$ cat src/rtl/mips_pkg.sv
// Shared MIPS front-end definitions: reset PC, nop encoding, fetch FSM state and queue entry layout.
package mips_pkg;

  localparam logic [31:0] RESET_PC_DEFAULT = 32'h0000_3000;
  localparam logic [31:0] INSTR_NOP        = 32'h0000_0000;

  typedef enum logic [1:0] {
    FS_IDLE,
    FS_REQ,
    FS_WAIT,
    FS_DROP
  } fetch_state_t;

  // drop_pend marks a held request whose response must be discarded once acked
  typedef struct packed {
    fetch_state_t state;
    logic         drop_pend;
  } fetch_ctrl_t;

  typedef struct packed {
    logic [31:0] pc;
    logic [31:0] instr;
  } fetch_entry_t;

endpackage

$ cat src/rtl/fetch_fifo.sv
// Prefetch queue of {PC, Instr} entries with push, pop, flush and occupancy count.
module fetch_fifo
  import mips_pkg::*;
#(
  parameter int unsigned DEPTH = 4
) (
  input  logic                   clk,
  input  logic                   rst,
  input  logic                   clear,
  input  logic                   push,
  input  logic                   pop,
  input  fetch_entry_t           wdata,
  output fetch_entry_t           rdata,
  output logic [$clog2(DEPTH):0] count
);

  localparam int unsigned AW = $clog2(DEPTH);
  localparam int unsigned CW = AW + 1;

  fetch_entry_t  mem [DEPTH];
  logic [AW-1:0] rd_ptr;
  logic [AW-1:0] wr_ptr;
  logic          do_pop;

  assign do_pop = pop && (count != '0);
  assign rdata  = mem[rd_ptr];

  always_ff @(posedge clk or posedge rst) begin
    if (rst) begin
      rd_ptr <= '0;
      wr_ptr <= '0;
      count  <= '0;
    end else if (clear) begin
      rd_ptr <= '0;
      wr_ptr <= '0;
      count  <= '0;
    end else begin
      if (push)   wr_ptr <= wr_ptr + AW'(1);
      if (do_pop) rd_ptr <= rd_ptr + AW'(1);
      count <= count + CW'(push) - CW'(do_pop);
    end
  end

  // Storage needs no reset: entries are only visible once count covers them
  always_ff @(posedge clk) begin
    if (push && !clear) mem[wr_ptr] <= wdata;
  end

  // Slot reservation upstream must make a push into a full queue impossible
  no_push_when_full: assert property (@(posedge clk) disable iff (rst)
    !(push && !clear && count == CW'(DEPTH)));

endmodule

$ cat src/rtl/instr_prefetch.sv
// Sequential instruction prefetcher feeding IF, with redirect flush and in-flight drop.
// Define PREFETCH_BYPASS_EN to forward a returning word straight to the outputs when the queue is empty.
module instr_prefetch
  import mips_pkg::*;
#(
  parameter int unsigned DEPTH    = 4,
  parameter logic [31:0] RESET_PC = RESET_PC_DEFAULT
) (
  input  logic        clk,
  input  logic        rst,
  output logic        MemReq,
  output logic [31:0] MemAddr,
  input  logic        MemAck,
  input  logic        MemRValid,
  input  logic [31:0] MemRData,
  input  logic        Redirect,
  input  logic [31:0] RedirectPC,
  input  logic        InstrTake,
  output logic        InstrValid,
  output logic [31:0] Instr,
  output logic [31:0] PC,
  output logic [31:0] NPC
);

  localparam int unsigned CW = $clog2(DEPTH) + 1;

  fetch_ctrl_t  ctrl_q, ctrl_d;
  logic [31:0]  fpc_q, fpc_d;
  logic [31:0]  redir_pc_q, redir_pc_d;
  logic [31:0]  fpc_prev;
  logic         push, pop, clear;
  logic         has_head;
  logic         bypass;
  logic [CW-1:0] count;
  fetch_entry_t head;

  assign fpc_prev = fpc_q - 32'd4;
  assign has_head = (count != '0);

`ifdef PREFETCH_BYPASS_EN
  assign bypass = (ctrl_q.state == FS_WAIT) && MemRValid && !Redirect && !has_head;
`else
  assign bypass = 1'b0;
`endif

  fetch_fifo #(.DEPTH(DEPTH)) u_fifo (
    .clk   (clk),
    .rst   (rst),
    .clear (clear),
    .push  (push),
    .pop   (pop),
    .wdata ('{pc: fpc_prev, instr: MemRData}),
    .rdata (head),
    .count (count)
  );

  always_ff @(posedge clk or posedge rst) begin
    if (rst) begin
      ctrl_q     <= '{state: FS_IDLE, drop_pend: 1'b0};
      fpc_q      <= RESET_PC;
      redir_pc_q <= RESET_PC;
    end else begin
      ctrl_q     <= ctrl_d;
      fpc_q      <= fpc_d;
      redir_pc_q <= redir_pc_d;
    end
  end

  // Next-state: redirect overrides every push, pop and transition
  always_comb begin
    ctrl_d     = ctrl_q;
    fpc_d      = fpc_q;
    redir_pc_d = redir_pc_q;
    push       = 1'b0;
    pop        = InstrTake && has_head;
    clear      = 1'b0;

    if (Redirect) begin
      clear = 1'b1;
      pop   = 1'b0;
      unique case (ctrl_q.state)
        FS_IDLE: fpc_d = RedirectPC;
        FS_REQ: begin
          if (MemAck) begin
            fpc_d            = RedirectPC;
            ctrl_d.drop_pend = 1'b0;
            ctrl_d.state     = FS_DROP;
          end else begin
            // Address must stay stable until ack; park the target
            ctrl_d.drop_pend = 1'b1;
            redir_pc_d       = RedirectPC;
          end
        end
        FS_WAIT: begin
          fpc_d        = RedirectPC;
          ctrl_d.state = MemRValid ? FS_IDLE : FS_DROP;
        end
        FS_DROP: begin
          fpc_d = RedirectPC;
          if (MemRValid) ctrl_d.state = FS_IDLE;
        end
      endcase
    end else begin
      unique case (ctrl_q.state)
        FS_IDLE: if (count < CW'(DEPTH)) ctrl_d.state = FS_REQ;
        FS_REQ: begin
          if (MemAck) begin
            if (ctrl_q.drop_pend) begin
              fpc_d            = redir_pc_q;
              ctrl_d.drop_pend = 1'b0;
              ctrl_d.state     = FS_DROP;
            end else begin
              fpc_d        = fpc_q + 32'd4;
              ctrl_d.state = FS_WAIT;
            end
          end
        end
        FS_WAIT: begin
          if (MemRValid) begin
            push         = !(bypass && InstrTake);
            ctrl_d.state = ((count + CW'(push) - CW'(pop)) < CW'(DEPTH)) ? FS_REQ : FS_IDLE;
          end
        end
        FS_DROP: if (MemRValid) ctrl_d.state = FS_IDLE;
      endcase
    end
  end

  assign MemReq  = (ctrl_q.state == FS_REQ);
  assign MemAddr = fpc_q;

  always_comb begin
    InstrValid = has_head;
    Instr      = has_head ? head.instr : INSTR_NOP;
    PC         = has_head ? head.pc : 32'h0;
    NPC        = has_head ? head.pc + 32'd4 : 32'h0;
    if (bypass) begin
      InstrValid = 1'b1;
      Instr      = MemRData;
      PC         = fpc_prev;
      NPC        = fpc_q;
    end
  end

endmodule

$ cat config.mk
export PLATFORM = asap7
export DESIGN_NAME = instr_prefetch
export DESIGN_NICKNAME = d
export VERILOG_FILES = /design/src/rtl/mips_pkg.sv /design/src/rtl/fetch_fifo.sv /design/src/rtl/instr_prefetch.sv
export SDC_FILE = /design/constraint.sdc
export NUM_CORES = 1
export LEC_CHECK = 0
export ABC_AREA = 1
export BUFFER_PORTS_ARGS = -buffer_cell BUFx2_ASAP7_75t_R
export CAP_MARGIN = 20
export CORE_ASPECT_RATIO = 1.1
export CORE_UTILIZATION = 60
export CORNER = BC
export DETAILED_ROUTE_END_ITERATION = 6
export PLACE_DENSITY_LB_ADDON = 0.12
export SLEW_MARGIN = 40
export SYNTH_ARGS = -nofsm -noshare
export SYNTH_HDL_FRONTEND = slang
export SYNTH_SLANG_ARGS = --single-unit
$ cat constraint.sdc
# times in ps, capacitances in fF
create_clock -name clk -period 320 [get_ports clk]
set_input_delay 32 -clock clk [delete_from_list [all_inputs] [get_ports clk]]
set_output_delay 32 -clock clk [all_outputs]
set_load 1 [all_outputs]
==> results of run 1 <==
## worst paths after layout
check | slack [ps] | endpoint | startpoint
max | -40 | NPC[16] | u_fifo.rd_ptr[0]
min | 2 | redir_pc_q[15] | RedirectPC[15]
max reg2reg | 28 | u_fifo.mem[3][62] | ctrl_q[2]
min reg2reg | 45 | u_fifo.mem[3][57] | u_fifo.mem[3][57]
max in group asynchronous | 227 | MemAddr[25] | rst
min in group asynchronous | 4 | redir_pc_q[2] | rst
## worst max-delay path, delay by kind of cell, from the launching register on
kind,cells,cell delay (ps)
simple gates,7,102
compound gates,2,31
buf+inv,5,74
flops,1,43
## through the flow
stage               cell area, um2  setup WS, ps  cells  util (%)  TNS, ps
global placement               289          16.1   2552      64.4        0
floorplan                      277          56.1   2290         -        0
CTS                            315         -34.1   2775      70.1     -741
detailed placement             289          11.8   2552      64.4        0
finish                         318         -39.9   2799      70.8     -866
global route                   318         -48.2   2799      70.8    -1205
## placed cells by master (no fill, tap or decap), drive strengths merged, types with 2 or more instances in the layout
cell type	instances
AOI211	2
NAND3	18
OR4	3
AOI21	132
NOR3	4
AO22	4
AND2	82
OAI22	35
NOR2	466
INV	205
OR2	5
OA21	33
DFFASRHQN	74
AO21	483
DFFHQN	256
OAI21	59
XOR2	29
OA211	3
BUF	491
NAND2	128
AO221	3
TIEHI	74
AND3	41
## flip-flops by register name, indices dropped and copies added, names as in the netlist
| name | cells |
|---|---|
| u_fifo.mem | 256 |
| MemAddr | 32 |
| redir_pc_q | 32 |
| ctrl_q | 3 |
| u_fifo.count | 3 |
| u_fifo.rd_ptr | 2 |
| u_fifo.wr_ptr | 2 |
## power by group
part	total [mW]	switching [mW]	internal [mW]
Combinational	5.03	2.68	2.35
Sequential	2.91	0.454	2.46
Clock	1.11	0.564	0.547
## cells by family (layout without fill, tap and decap cells)
kind of cell | count (synthesis) | count (layout) | synth area share (%)
compound gates | 756 | 756 | 27.4
simple gates | 748 | 748 | 25.2
buf+inv | 352 | 697 | 7.98
flops | 330 | 330 | 37.6
xor+xnor | 29 | 29 | 1.71
fa+ha+maj | 1 | 1 | 0.0746
other cells | 1 | 74 | 0.0160
## cell type report
class | instances | area [um2] | share of cell area, %
clock buffers | 22 | 6.04 | 1.90
clock inverters | 9 | 1.02 | 0.321
inverters | 194 | 8.88 | 2.79
multi-input cells | 1534 | 150 | 47.2
flip-flops and latches | 330 | 103 | 32.3
well taps | 164 | 4.78 | 1.50
tie cells | 74 | 3.24 | 1.02
repair buffers | 469 | 41.1 | 12.9
repair inverters | 3 | 0.335 | 0.105
## what timing repair did
| item | CTS | global route |
|---|---|---|
| cloned | 13 | 3 |
| resized for setup | 108 | 33 |
| endpoints found under the hold margin | 217 | 2 |
| setup buffers | 51 | 20 |
| hold buffers | 130 | 2 |
| setup endpoints to repair | 53 | 72 |
| pin swaps | 54 | 33 |
## layer usage
metal  share of wire [%]  routed length (um)  vias to the layer above  track usage (%)
M4                    10                 638                      172             2.14
M1                     -                   -                     7923                -
M6                     0                   0                        2           0.0226
M5                   2.9                 182                        2             2.45
M7                  0.11                   7                        -            0.353
M2                    36                2260                    11127             31.4
M3                    51                3150                     1237             28.6
==> results by group, run 1 <==
Worst setup path
  – Nature of the critical path endpoint: output pin
  – Critical path cell sequence: BUFx6f, INVx8, BUFx12f, AO21x1, NOR2x1, NOR2x1, NAND2x1, NOR2x1, NAND2x2, NOR2x2, INVx4, NAND2x2, AOI21x1, BUFx3
  – Setup crit start kind: flip-flop
  – Arr. time, crit path: 328 ps
  – Worst path most repeated cell: NOR2x1
  – Critical path fanouts, max: 7
  – Worst path slowest cell: DFFASRHQNx1
  – Req. time, crit path: around 290 ps
  – Critical setup path kind: reg2out
  – Depth of the worst register-to-register path: 7
  – Critical path's largest stage delay: roughly 43 ps

Synth
  – Post-synthesis cell area: 273 um2
  – Instance count of the mapped netlist: between 2000 and 2500
  – Most used standard cells in the synthesized netlist: 481 x AO21x1, 449 x NOR2x1, 256 x DFFHQNx1
  – Most used flip-flop cell after synthesis: DFFHQNx1
  – Synthesis Warnings: 1
  – Number of library cell types mapped by synthesis: 38
  – Library cell occupying the most area in the post-synthesis netlist: DFFHQNx1
  – Top-count cell post-synth: AO21x1
  – Proportion of netlist area held by the largest area contributor: between 20% and 30%
  – Ranking of synthesized cells by area: DFFHQNx1 27%, AO21x1 15%, NOR2x1 14%, DFFASRHQNx1 10%, AOI21x1 5.6%
  – Average cell area after synthesis: 0.123 um2
  – Total of flip-flops plus latches after synthesis: 330
  – Share of synthesized flip-flops with an asynchronous set or reset: 22.4%
  – Portion of the post-synthesis area used by sequential elements: between 30 and 40%

Place
  – HPWL Detailed: approximately 4.2 mm
  – Count of input and output buffers: about 200
  – Final weighted congestion of routability-driven global placement: 0.605

Timing
  – Unrepaired setup endpoints after global routing: true
  – Least setup slack across all paths after layout: -39.9 ps
  – Hold Fails Final Rpt: 0
  – Hold_ws: about 1.5 ps
  – Final clock skew: between 9 and 10 ps
  – Setup-violating endpoint count in the final report: 35
  – Worst Tran Pin Value: 152 ps
  – Final Cycle Share: 112%
  – Post-layout min period: ~360 ps
  – Count of final max-slew check failures: 0
  – Maximum achievable frequency: 2.78 GHz
  – Relative slew slack: approximately 52%

CTS
  – CTS tree: built
  – Clock sink total: 330
  – H-tree depth reported by CTS: 1
  – Number of buffers between clock root and the deepest sink: 3
  – Buffer type at the clock tree root: BUFx8
  – Clock-pin slew on the worst setup and hold paths: ~15 ps
  – Clock latency on the worst-skew pair: between 60 and 70 ps
  – Number of buffers created by CTS: 18

Floorplanning
  – Initial cell density of the core: 60.8%
  – DIE AREA: about 550 um2
  – Number of top-level pins: 200
  – Core region area: 450 um2
  – Die Wd: 22.4 um
  – Die H: 24.4 um
  – Number of standard-cell rows in the floorplan: between 80 and 90

Routing
  – Drt wl/cell: 2.23 um
  – Number of detailed-route iterations in the first pass: 4
  – Overall via count from detail_route: about 20000
  – Vias per Instance: approximately 7.3
  – Post-route ant nets: 0
  – Starting DRT DRC Count: about 350
  – Remaining DRCs: 0
  – Routed Wire Length: roughly 6.2 mm

Power and ir drop
  – Power Total: ~9.1 mW
  – Ratio of total power to cell area: around 28000 mW/mm2
  – Total leakage power: around 190 nW
  – Worst voltage drop across the vdd grid: about 0.013 V

Finish
  – Layout area overhead: 16.4%
  – Inserted Diodes: 0
  – Proportion of layout cells with a drive suffix above 1: 27.8%
  – Net count of the finished layout: 2695
  – Number of filler instances in the final layout: roughly 2400

Min path
  – Hold Path Class: in2reg
  – Hold Crit Depth: 5

GRT
  – Largest net degree at the start of global routing: 92
  – Overflow left after global routing: 0
  – Number of global-route vias before repair: 18840
  – Global-route wire length before repair: 9.64 mm
  – Overall fraction of global-route tracks in use: 13.4%

Job
  – Count of maximum capacitance violations: 0

Run status
  – Violated checks: negative setup slack
  – Status: finished, violations left
Note: power is estimated with default switching activity, not from simulation.
==> inputs of run 2 (changes only) <==
- CELL_PAD_IN_SITES_DETAIL_PLACEMENT: default -> 0
- CELL_PAD_IN_SITES_GLOBAL_PLACEMENT: default -> 1
- CORE_UTILIZATION: 60 -> 48
- clock period: 320 -> 370 ps (I/O delays scaled with it)
==> run 2 against run 1 <==
The run still ends with negative setup slack unresolved. Clock skew decreased by 1.0 ps. Critical path depth decreased by 1. Sequential share of layout area increased by 0.82 points. Sequential cell count unchanged. First-iteration DRC count increased by 6.1%. Core utilization decreased by 16 points. Worst hold slack improved by 1.4 ps. Die area increased by 23%. Setup slack improved by 40 ps. Register-to-register slack improved by 33 ps. Final cell count decreased by 1.8%. Count of clock-buffer cells in the layout increased by 5.
==> results by group, run 2 (synthesis gave the netlist of run 1 again) <==
Finish
  – Leading cell type in the layout, fill and taps excluded: AO21x1
  – Max reg flops: 256 (unchanged)
  – Layout area overhead: 13.5%
  – Largest register by flop count: u_fifo.mem
  – Post-route cell area: 310 um2 (-2.5%)
  – Non-filler instance count after layout: 2749 (-1.8%)
  – Proportion of layout cells with a drive suffix above 1: 25.3% (-2.4 points)
  – Most frequent cells in the layout: 476 x AO21x1, 446 x NOR2x1, 295 x BUFx2, 256 x DFFHQNx1, 179 x INVx1
  – Net count of the finished layout: 2624 (-2.6%)
  – Inserted Diodes: 0 (unchanged)
  – Number of filler instances in the final layout: 3154 (+33%)

CTS
  – Number of buffers between clock root and the deepest sink: 3 (unchanged)
  – Clock sink total: 330 (unchanged)
  – Clock latency on the worst-skew pair: 71 ps (about the same)
  – CTS tree: built
  – Clock-pin slew on the worst setup and hold paths: 15 ps (about the same)
  – Buffer type at the clock tree root: BUFx8
  – H-tree depth reported by CTS: 1 (unchanged)
  – Number of buffers created by CTS: 19 (+1)

Worst setup path
  – Critical path cell sequence: BUFx6f, INVx4, BUFx12f, AO21x2, OAI22x1, NOR2x2, NAND2x2, INVx2, NAND2x2, NOR2x2, XOR2x1, NOR2x2, BUFx3
  – Req. time, crit path: 333 ps (+45 ps)
  – Critical setup path kind: reg2out
  – Category of cells accounting for the largest share of critical-path delay: buffers and inverters
  – Logic depth of the worst path, buffers included: 13 (-1)
  – Depth of the worst register-to-register path: 7 (unchanged)
  – Worst path slowest cell: DFFASRHQNx1
  – Critical path's largest stage delay: 43 ps (about the same)
  – Critical path fanouts, max: 22 (+15)
  – Setup crit start kind: flip-flop
  – Arr. time, crit path: 333 ps (+5 ps)
  – Worst path most repeated cell: NOR2x2
  – Nature of the critical path endpoint: output pin
  – Buffers plus inverters on the worst setup path: 5 (unchanged)

Routing
  – Routed Wire Length: 6.34 mm (+1.7%)
  – Overall via count from detail_route: 19711 (-3.7%)
  – Post-route ant nets: 0 (unchanged)
  – Number of detailed-route iterations in the first pass: 4 (unchanged)
  – Drt wl/cell: 2.31 um (+3.6%)
  – Starting DRT DRC Count: 366 (+6.1%)
  – Vias per Instance: 7.17 (-1.9%)
  – Remaining DRCs: 0 (unchanged)

Timing
  – Count of final max-slew check failures: 0 (unchanged)
  – Final Cycle Share: 100%
  – Relative slew slack: 46.8% (-5.6 points)
  – Unrepaired setup endpoints after global routing: true
  – Setup-violating endpoint count in the final report: 1 (-97%)
  – Hold Fails Final Rpt: 0 (unchanged)
  – Worst Tran Pin Value: 170 ps (+18.0 ps)
  – Maximum achievable frequency: 2.70 GHz
  – Least setup slack across all paths after layout: -0.141 ps (+39.8 ps)
  – Post-layout min period: 370 ps
  – Final clock skew: 8.05 ps (-1.01 ps)

Power and ir drop
  – Ratio of total power to cell area: 24700 mW/mm2 (-13%)
  – Share of power burned in combinational logic: 53.5% (-2.1 points)
  – Power Total: 7.68 mW (-15%)
  – Part of the power in the clock network: 13.7% (+1.4 points)
  – Sequential power share: 32.8% (+0.6 points)
  – Internal power: 4.56 mW (-15%)
  – Power dissipated by switching net loads: 3.12 mW (-15%)
  – Share of total power consumed by net switching: 40.7% (-0.12 points)
  – Total leakage power: 184 nW (-5.0%)
  – Worst voltage drop across the vdd grid: 0.00664 V (-50%)

GRT
  – Global-route wire length before repair: 9.74 mm (+1.0%)
  – Largest net degree at the start of global routing: 92 (unchanged)
  – Overall fraction of global-route tracks in use: 11.2% (-2.2 points)
  – Overflow left after global routing: 0 (unchanged)
  – Number of global-route vias before repair: 18225 (-3.3%)

Floorplanning
  – DIE AREA: 669 um2 (+23%)
  – Core region area: 563 um2 (+25%)
  – Number of top-level pins: 200 (unchanged)
  – Number of standard-cell rows in the floorplan: 92 (+12%)
  – Initial cell density of the core: 48.5% (-12 points)
  – Die Wd: 24.8 um (+11%)
  – Die H: 27.0 um (+11%)

Place
  – Count of input and output buffers: 199 (unchanged)
  – HPWL Detailed: 4.26 mm (+1.4%)
  – Placed instance area: 287 um2 (-0.85%)
  – Final weighted congestion of routability-driven global placement: 0.560 (-7.5%)
  – DP Cell Count: 2546 (-0.24%)

Run status
  – Status: finished, violations left
  – Violated checks: negative setup slack

Min path
  – Hold Path Class: in2reg
  – Hold Crit Depth: 5 (unchanged)

Job
  – Count of maximum capacitance violations: 0 (unchanged)
[run 2: cell count changes in the layout (fill, tap and decap cells not counted), moves of 3 or more]
cell     before  now
BUFx6f       20   14
NAND2x2      20   17
BUFx12        1    5
BUFx12f      13    4
BUFx2       308  295
BUFx3       117   78
NOR2x1      436  446
NOR2x2       30   20
NAND2x1     108  111
[run 2: layer usage]
layer / vias up / global-route usage [%] / wire length (um)
M5: 0 / 1.48 / 108
M2: 10864 / 26.6 / 2540
M6: 0 / 0 / 0
M7: - / 0 / 0
M1: 7781 / - / -
M3: 912 / 24.2 / 3250
M4: 154 / 1.73 / 450
[run 2: area by class of cell]
type | count | area [um2] | share of cell area, %
Inverter | 194 | 8.82 | 2.84
Tap cell | 184 | 5.37 | 1.73
Sequential cell | 330 | 103 | 33.1
Tie cell | 74 | 3.24 | 1.04
Timing Repair inverter | 2 | 0.160 | 0.0517
Clock buffer | 27 | 7.22 | 2.32
Clock inverter | 6 | 0.539 | 0.174
Multi-Input combinational cell | 1534 | 150 | 48.2
Timing Repair Buffer | 398 | 32.8 | 10.6
[run 2: through the flow]
stage               setup TNS, ps  hold WS, ps  setup WS (ps)  utilization (%)
floorplan                       0         40.6            101                -
global placement                0         44.3           31.9             50.9
detailed placement              0         44.2           30.5             50.9
CTS                         -7.74        0.401          -5.38             54.7
global route                 -109        0.204          -11.7             55.1
finish                     -0.141         2.93         -0.141             55.1
[run 2: power by group through the flow]
| stage | combinational, mW | clock, mW | sequential (mW) |
|---|---|---|---|
| final | 4.11 | 1.05 | 2.52 |
| after CTS | 4.03 | 1.06 | 2.52 |
| after detailed placement | 3.85 | 0 | 2.56 |
| after global placement | 3.83 | 0 | 2.56 |
| after floorplan | 3.27 | 0 | 2.45 |
| after global routing | 4.29 | 1.10 | 2.54 |
[run 2: worst paths after layout]
path | slack (ps) | endpoint | start
worst max-delay path | -0.1 | NPC[18] | u_fifo.rd_ptr[0]
worst min-delay path | 3 | MemAddr[12] | RedirectPC[12]
worst max register to register | 61 | u_fifo.mem[1][50] | ctrl_q[2]
worst min register to register | 45 | u_fifo.mem[1][58] | u_fifo.mem[1][58]
max in group asynchronous | 249 | redir_pc_q[26] | rst
min in group asynchronous | 13 | redir_pc_q[0] | rst
[run 2: tightest hold or removal path: cells and delay by family]
| family | cells | cell delay, ps |
|---|---|---|
| buffers and inverters | 3 | 29 |
| AO/OA/AOI/OAI | 2 | 20 |
[run 2: timing repair]
| action | CTS | global route |
|---|---|---|
| hold endpoints to repair | 224 | 4 |
| gates resized for setup | 36 | 34 |
| setup buffers | 34 | 16 |
| gates cloned | 7 | 0 |
| setup endpoints to repair | 24 | 23 |
| pin swaps | 32 | 40 |
| hold buffers | 111 | 2 |
==> inputs of run 3 (changes only) <==
- SYNTH_HIERARCHICAL: default -> 1
- SYNTH_MINIMUM_KEEP_SIZE: default -> 0
==> run 3 against run 2 <==
The run still ends with negative setup slack unresolved. Largest cell class unchanged. Sequential cell count stayed put. Global-route usage down 0.14 points. Highest routed layer unchanged. Wire length increased by 3.1%. Register-to-register slack improved by 5 ps. Cell area grew 5.7%. Fmax hardly changed. Critical path depth stayed put. Count of clock-buffer cells in the layout fell by 1.
==> results by group, run 3 <==
Min path
  – WHS Endpoint: redir_pc_q[10]
  – Hold Crit Depth: 4 (-1)
  – Critical hold path startpoint: RedirectPC[10]
  – Hold Path Class: in2reg

Floorplanning
  – Die H: 27.7 um (+2.6%)
  – Core region area: 598 um2 (+6.2%)
  – Number of top-level pins: 200 (unchanged)
  – DIE AREA: 705 um2 (+5.3%)
  – Initial cell density of the core: 48.3% (-0.19 points)
  – Die Wd: 25.4 um (+2.6%)
  – Number of standard-cell rows in the floorplan: 95 (+3.3%)

CTS
  – Buffer type at the clock tree root: BUFx8
  – Number of buffers between clock root and the deepest sink: 3 (unchanged)
  – Clock sink total: 330 (unchanged)
  – CTS tree: built
  – Clock-pin slew on the worst setup and hold paths: 21 ps (+6 ps)
  – H-tree depth reported by CTS: 1 (unchanged)
  – Clock latency on the worst-skew pair: 71 ps (about the same)
  – Number of buffers created by CTS: 19 (unchanged)

Job
  – Count of maximum capacitance violations: 0 (unchanged)

Synth
  – Proportion of netlist area held by the largest area contributor: 25.8% (-1.5 points)
  – Ranking of synthesized cells by area: DFFHQNx1 26%, NAND2x1 13%, AO21x1 9.8%, DFFASRHQNx1 9.7%, OAI21x1 9.5%
  – Portion of the post-synthesis area used by sequential elements: 35.5% (-2.1 points)
  – Average cell area after synthesis: 0.119 um2 (-3.2%)
  – Synthesis Warnings: 33 (+32)
  – Number of library cell types mapped by synthesis: 42 (+11%)
  – Instance count of the mapped netlist: 2422 (+9.2%)
  – Share of synthesized flip-flops with an asynchronous set or reset: 22.4% (unchanged)
  – Most used flip-flop cell after synthesis: DFFHQNx1
  – Most used standard cells in the synthesized netlist: 443 x NAND2x1, 382 x INVx1, 325 x AO21x1
  – Post-synthesis cell area: 289 um2 (+5.8%)
  – Library cell occupying the most area in the post-synthesis netlist: DFFHQNx1
  – Top-count cell post-synth: NAND2x1
  – Total of flip-flops plus latches after synthesis: 330 (unchanged)

Worst setup path
  – Critical path cell sequence: BUFx6f, INVx8, BUFx12f, AO21x1, AO21x1, NAND2x2, AND2x2, AND3x2, NAND2x2, NOR2x1, AO21x1, AOI21x1, BUFx3
  – Setup crit start kind: flip-flop
  – Worst path most repeated cell: AO21x1
  – Arr. time, crit path: 333 ps (about the same)
  – Nature of the critical path endpoint: output pin
  – Critical R2R Capture: MemAddr[18]
  – Beginning of the worst register-to-register path: ctrl_q[1]
  – Buffers plus inverters on the worst setup path: 4 (-1)
  – Critical path fanouts, max: 18 (-18%)
  – Category of cells accounting for the largest share of critical-path delay: simple AND/OR/NAND/NOR gates
  – Critical path's largest stage delay: 43 ps (about the same)
  – Critical setup path kind: reg2out
  – Worst path slowest cell: DFFASRHQNx1
  – Setup slack on the worst flop-to-flop path: 66 ps (+5 ps)
  – Req. time, crit path: 333 ps (about the same)
  – Depth of the worst register-to-register path: 8 (+1)

Finish
  – Proportion of layout cells with a drive suffix above 1: 27.6% (+2.3 points)
  – Max reg flops: 256 (unchanged)
  – Fraction of the core area covered by cells at the end of the flow: 54.8% (-0.28 points)
  – Layout area overhead: 13.4%
  – Most frequent cells in the layout: 417 x NAND2x1, 374 x INVx1, 328 x BUFx2, 325 x AO21x1, 256 x DFFHQNx1
  – Inserted Diodes: 0 (unchanged)
  – Net count of the finished layout: 2856 (+8.8%)
  – Largest register by flop count: u_fifo/mem
  – Leading cell type in the layout, fill and taps excluded: NAND2x1

Timing
  – Hold_ws: 1.55 ps (-1.39 ps)
  – Post-layout min period: 370 ps (+0.136 ps)
  – Worst Tran Pin Value: 133 ps (-37.5 ps)
  – Count of final max-slew check failures: 0 (unchanged)
  – Final Cycle Share: 100% (about the same)
  – Setup-violating endpoint count in the final report: 1 (unchanged)
  – Sum of negative setup slack: -0.278 ps (-0.136 ps)
  – Final clock skew: 8.35 ps (+0.300 ps)
  – Least setup slack across all paths after layout: -0.278 ps (-0.136 ps)
  – Hold Fails Final Rpt: 0 (unchanged)
  – Relative slew slack: 58.5% (+12 points)
  – Unrepaired setup endpoints after global routing: true
  – Maximum achievable frequency: 2.70 GHz (about the same)

Run status
  – Violated checks: negative setup slack
  – Status: finished, violations left

GRT
  – Overall fraction of global-route tracks in use: 11.1% (-0.14 points)
  – Overflow left after global routing: 0 (unchanged)
  – Global-route wire length before repair: 10.1 mm (+4.2%)
  – Largest net degree at the start of global routing: 61 (-34%)
  – Number of global-route vias before repair: 19048 (+4.5%)

Power and ir drop
  – Ratio of total power to cell area: 18900 mW/mm2 (-24%)
  – Total leakage power: 209 nW (+14%)
  – Worst voltage drop across the vdd grid: 0.00743 V (+12%)

Routing
  – Routed Wire Length: 6.54 mm (+3.1%)
  – Remaining DRCs: 0 (unchanged)
  – Vias per Instance: 6.83 (-4.8%)
  – Starting DRT DRC Count: 305 (-17%)
  – Overall via count from detail_route: 20404 (+3.5%)
  – Drt wl/cell: 2.19 um (-5.1%)
  – Number of detailed-route iterations in the first pass: 3 (-1)
  – Post-route ant nets: 0 (unchanged)

Place
  – HPWL Detailed: 4.54 mm (+6.5%)
  – Count of input and output buffers: 199 (unchanged)
  – Final weighted congestion of routability-driven global placement: 0.562 (+0.38%)
  – Setup WS pre-CTS: 39.2 ps (+8.68 ps)
run 3: changes by cell type after synthesis, moves of 16 or more:
cell / change
BUFx3: +16
BUFx2: -54
OAI22x1: -35
AO22x1: +17
AND2x2: +19
AOI21x1: -97
NAND2x1: +327
NOR2x1: -315
AO21x1: -156
OAI21x1: +177
INVx1: +197
OA21x2: +52
run 3: repair_timing:
action,in CTS,in global routing
gates resized for setup,65,41
hold buffers,139,0
setup buffers,26,15
pin swaps,24,27
endpoints found under the setup margin,24,28
gates cloned,6,2
hold endpoints to repair,201,0
run 3: how the worst max path moves through the flow:
stage                           startpoint      end  slack [ps]  cells after the start
final                     u_fifo/rd_ptr[0]  NPC[25]        -0.3                     13
after global routing      u_fifo/rd_ptr[0]  NPC[13]         -11                     13
after CTS                 u_fifo/rd_ptr[0]  NPC[29]          -1                     14
after detailed placement  u_fifo/rd_ptr[0]  NPC[21]          39                     10
after global placement    u_fifo/rd_ptr[0]  NPC[19]          42                     10
after floorplan           u_fifo/rd_ptr[0]  NPC[16]          71                     12
run 3: tightest hold or removal path: cells and delay by family:
family / cells / cell delay (ps)
buf+inv: 3 / 36
compound gates: 1 / 14
run 3: metal layers:
layer | vias to the layer above | wire length (um) | GRT usage (%)
M7 | - | 0 | 0
M6 | 0 | 0 | 0
M3 | 864 | 3180 | 22.8
M4 | 95 | 459 | 1.97
M2 | 11212 | 2810 | 27.5
M5 | 0 | 95 | 1.36
M1 | 8233 | - | -
run 3: cells by family after synthesis:
kind of cell	after synthesis	synth area share, %
and+or+nand+nor	805	26.2
AOI/OAI and AO/OA	718	25.5
buffers and inverters	543	11.4
DFF	330	35.5
xor gates and xnor gates	23	1.30
other	2	0.0302
adders and majority gates	1	0.0706
run 3: power breakdown:
| group | leakage [nW] | internal (mW) | total, mW | switching [mW] |
|---|---|---|---|---|
| Combinational | 152 | 1.35 | 2.96 | 1.61 |
| Sequential | 49.2 | 1.85 | 2.17 | 0.328 |
| Clock | 7.77 | 0.566 | 1.07 | 0.505 |
| Total | 209 | 3.76 | 6.20 | 2.44 |
run 3: area by class of cell:
class / count / area [um2]
Timing Repair Buffer: 420 / 34.2
Clock buffer: 26 / 7.22
Tap cell: 190 / 5.54
Fill cell: 3300 / 270
Tie cell: 74 / 3.24
Sequential cell: 330 / 103
Inverter: 393 / 17.8
Clock inverter: 8 / 0.773
Multi-Input combinational cell: 1547 / 157
run 3: per-stage QoR:
step	area, um2	power [mW]	cells
CTS	325	6.12	2971
detailed placement	301	4.89	2766
global placement	301	4.88	2766
floorplan	292	4.52	2494
global route	328	6.40	2988
finish	328	6.20	2988
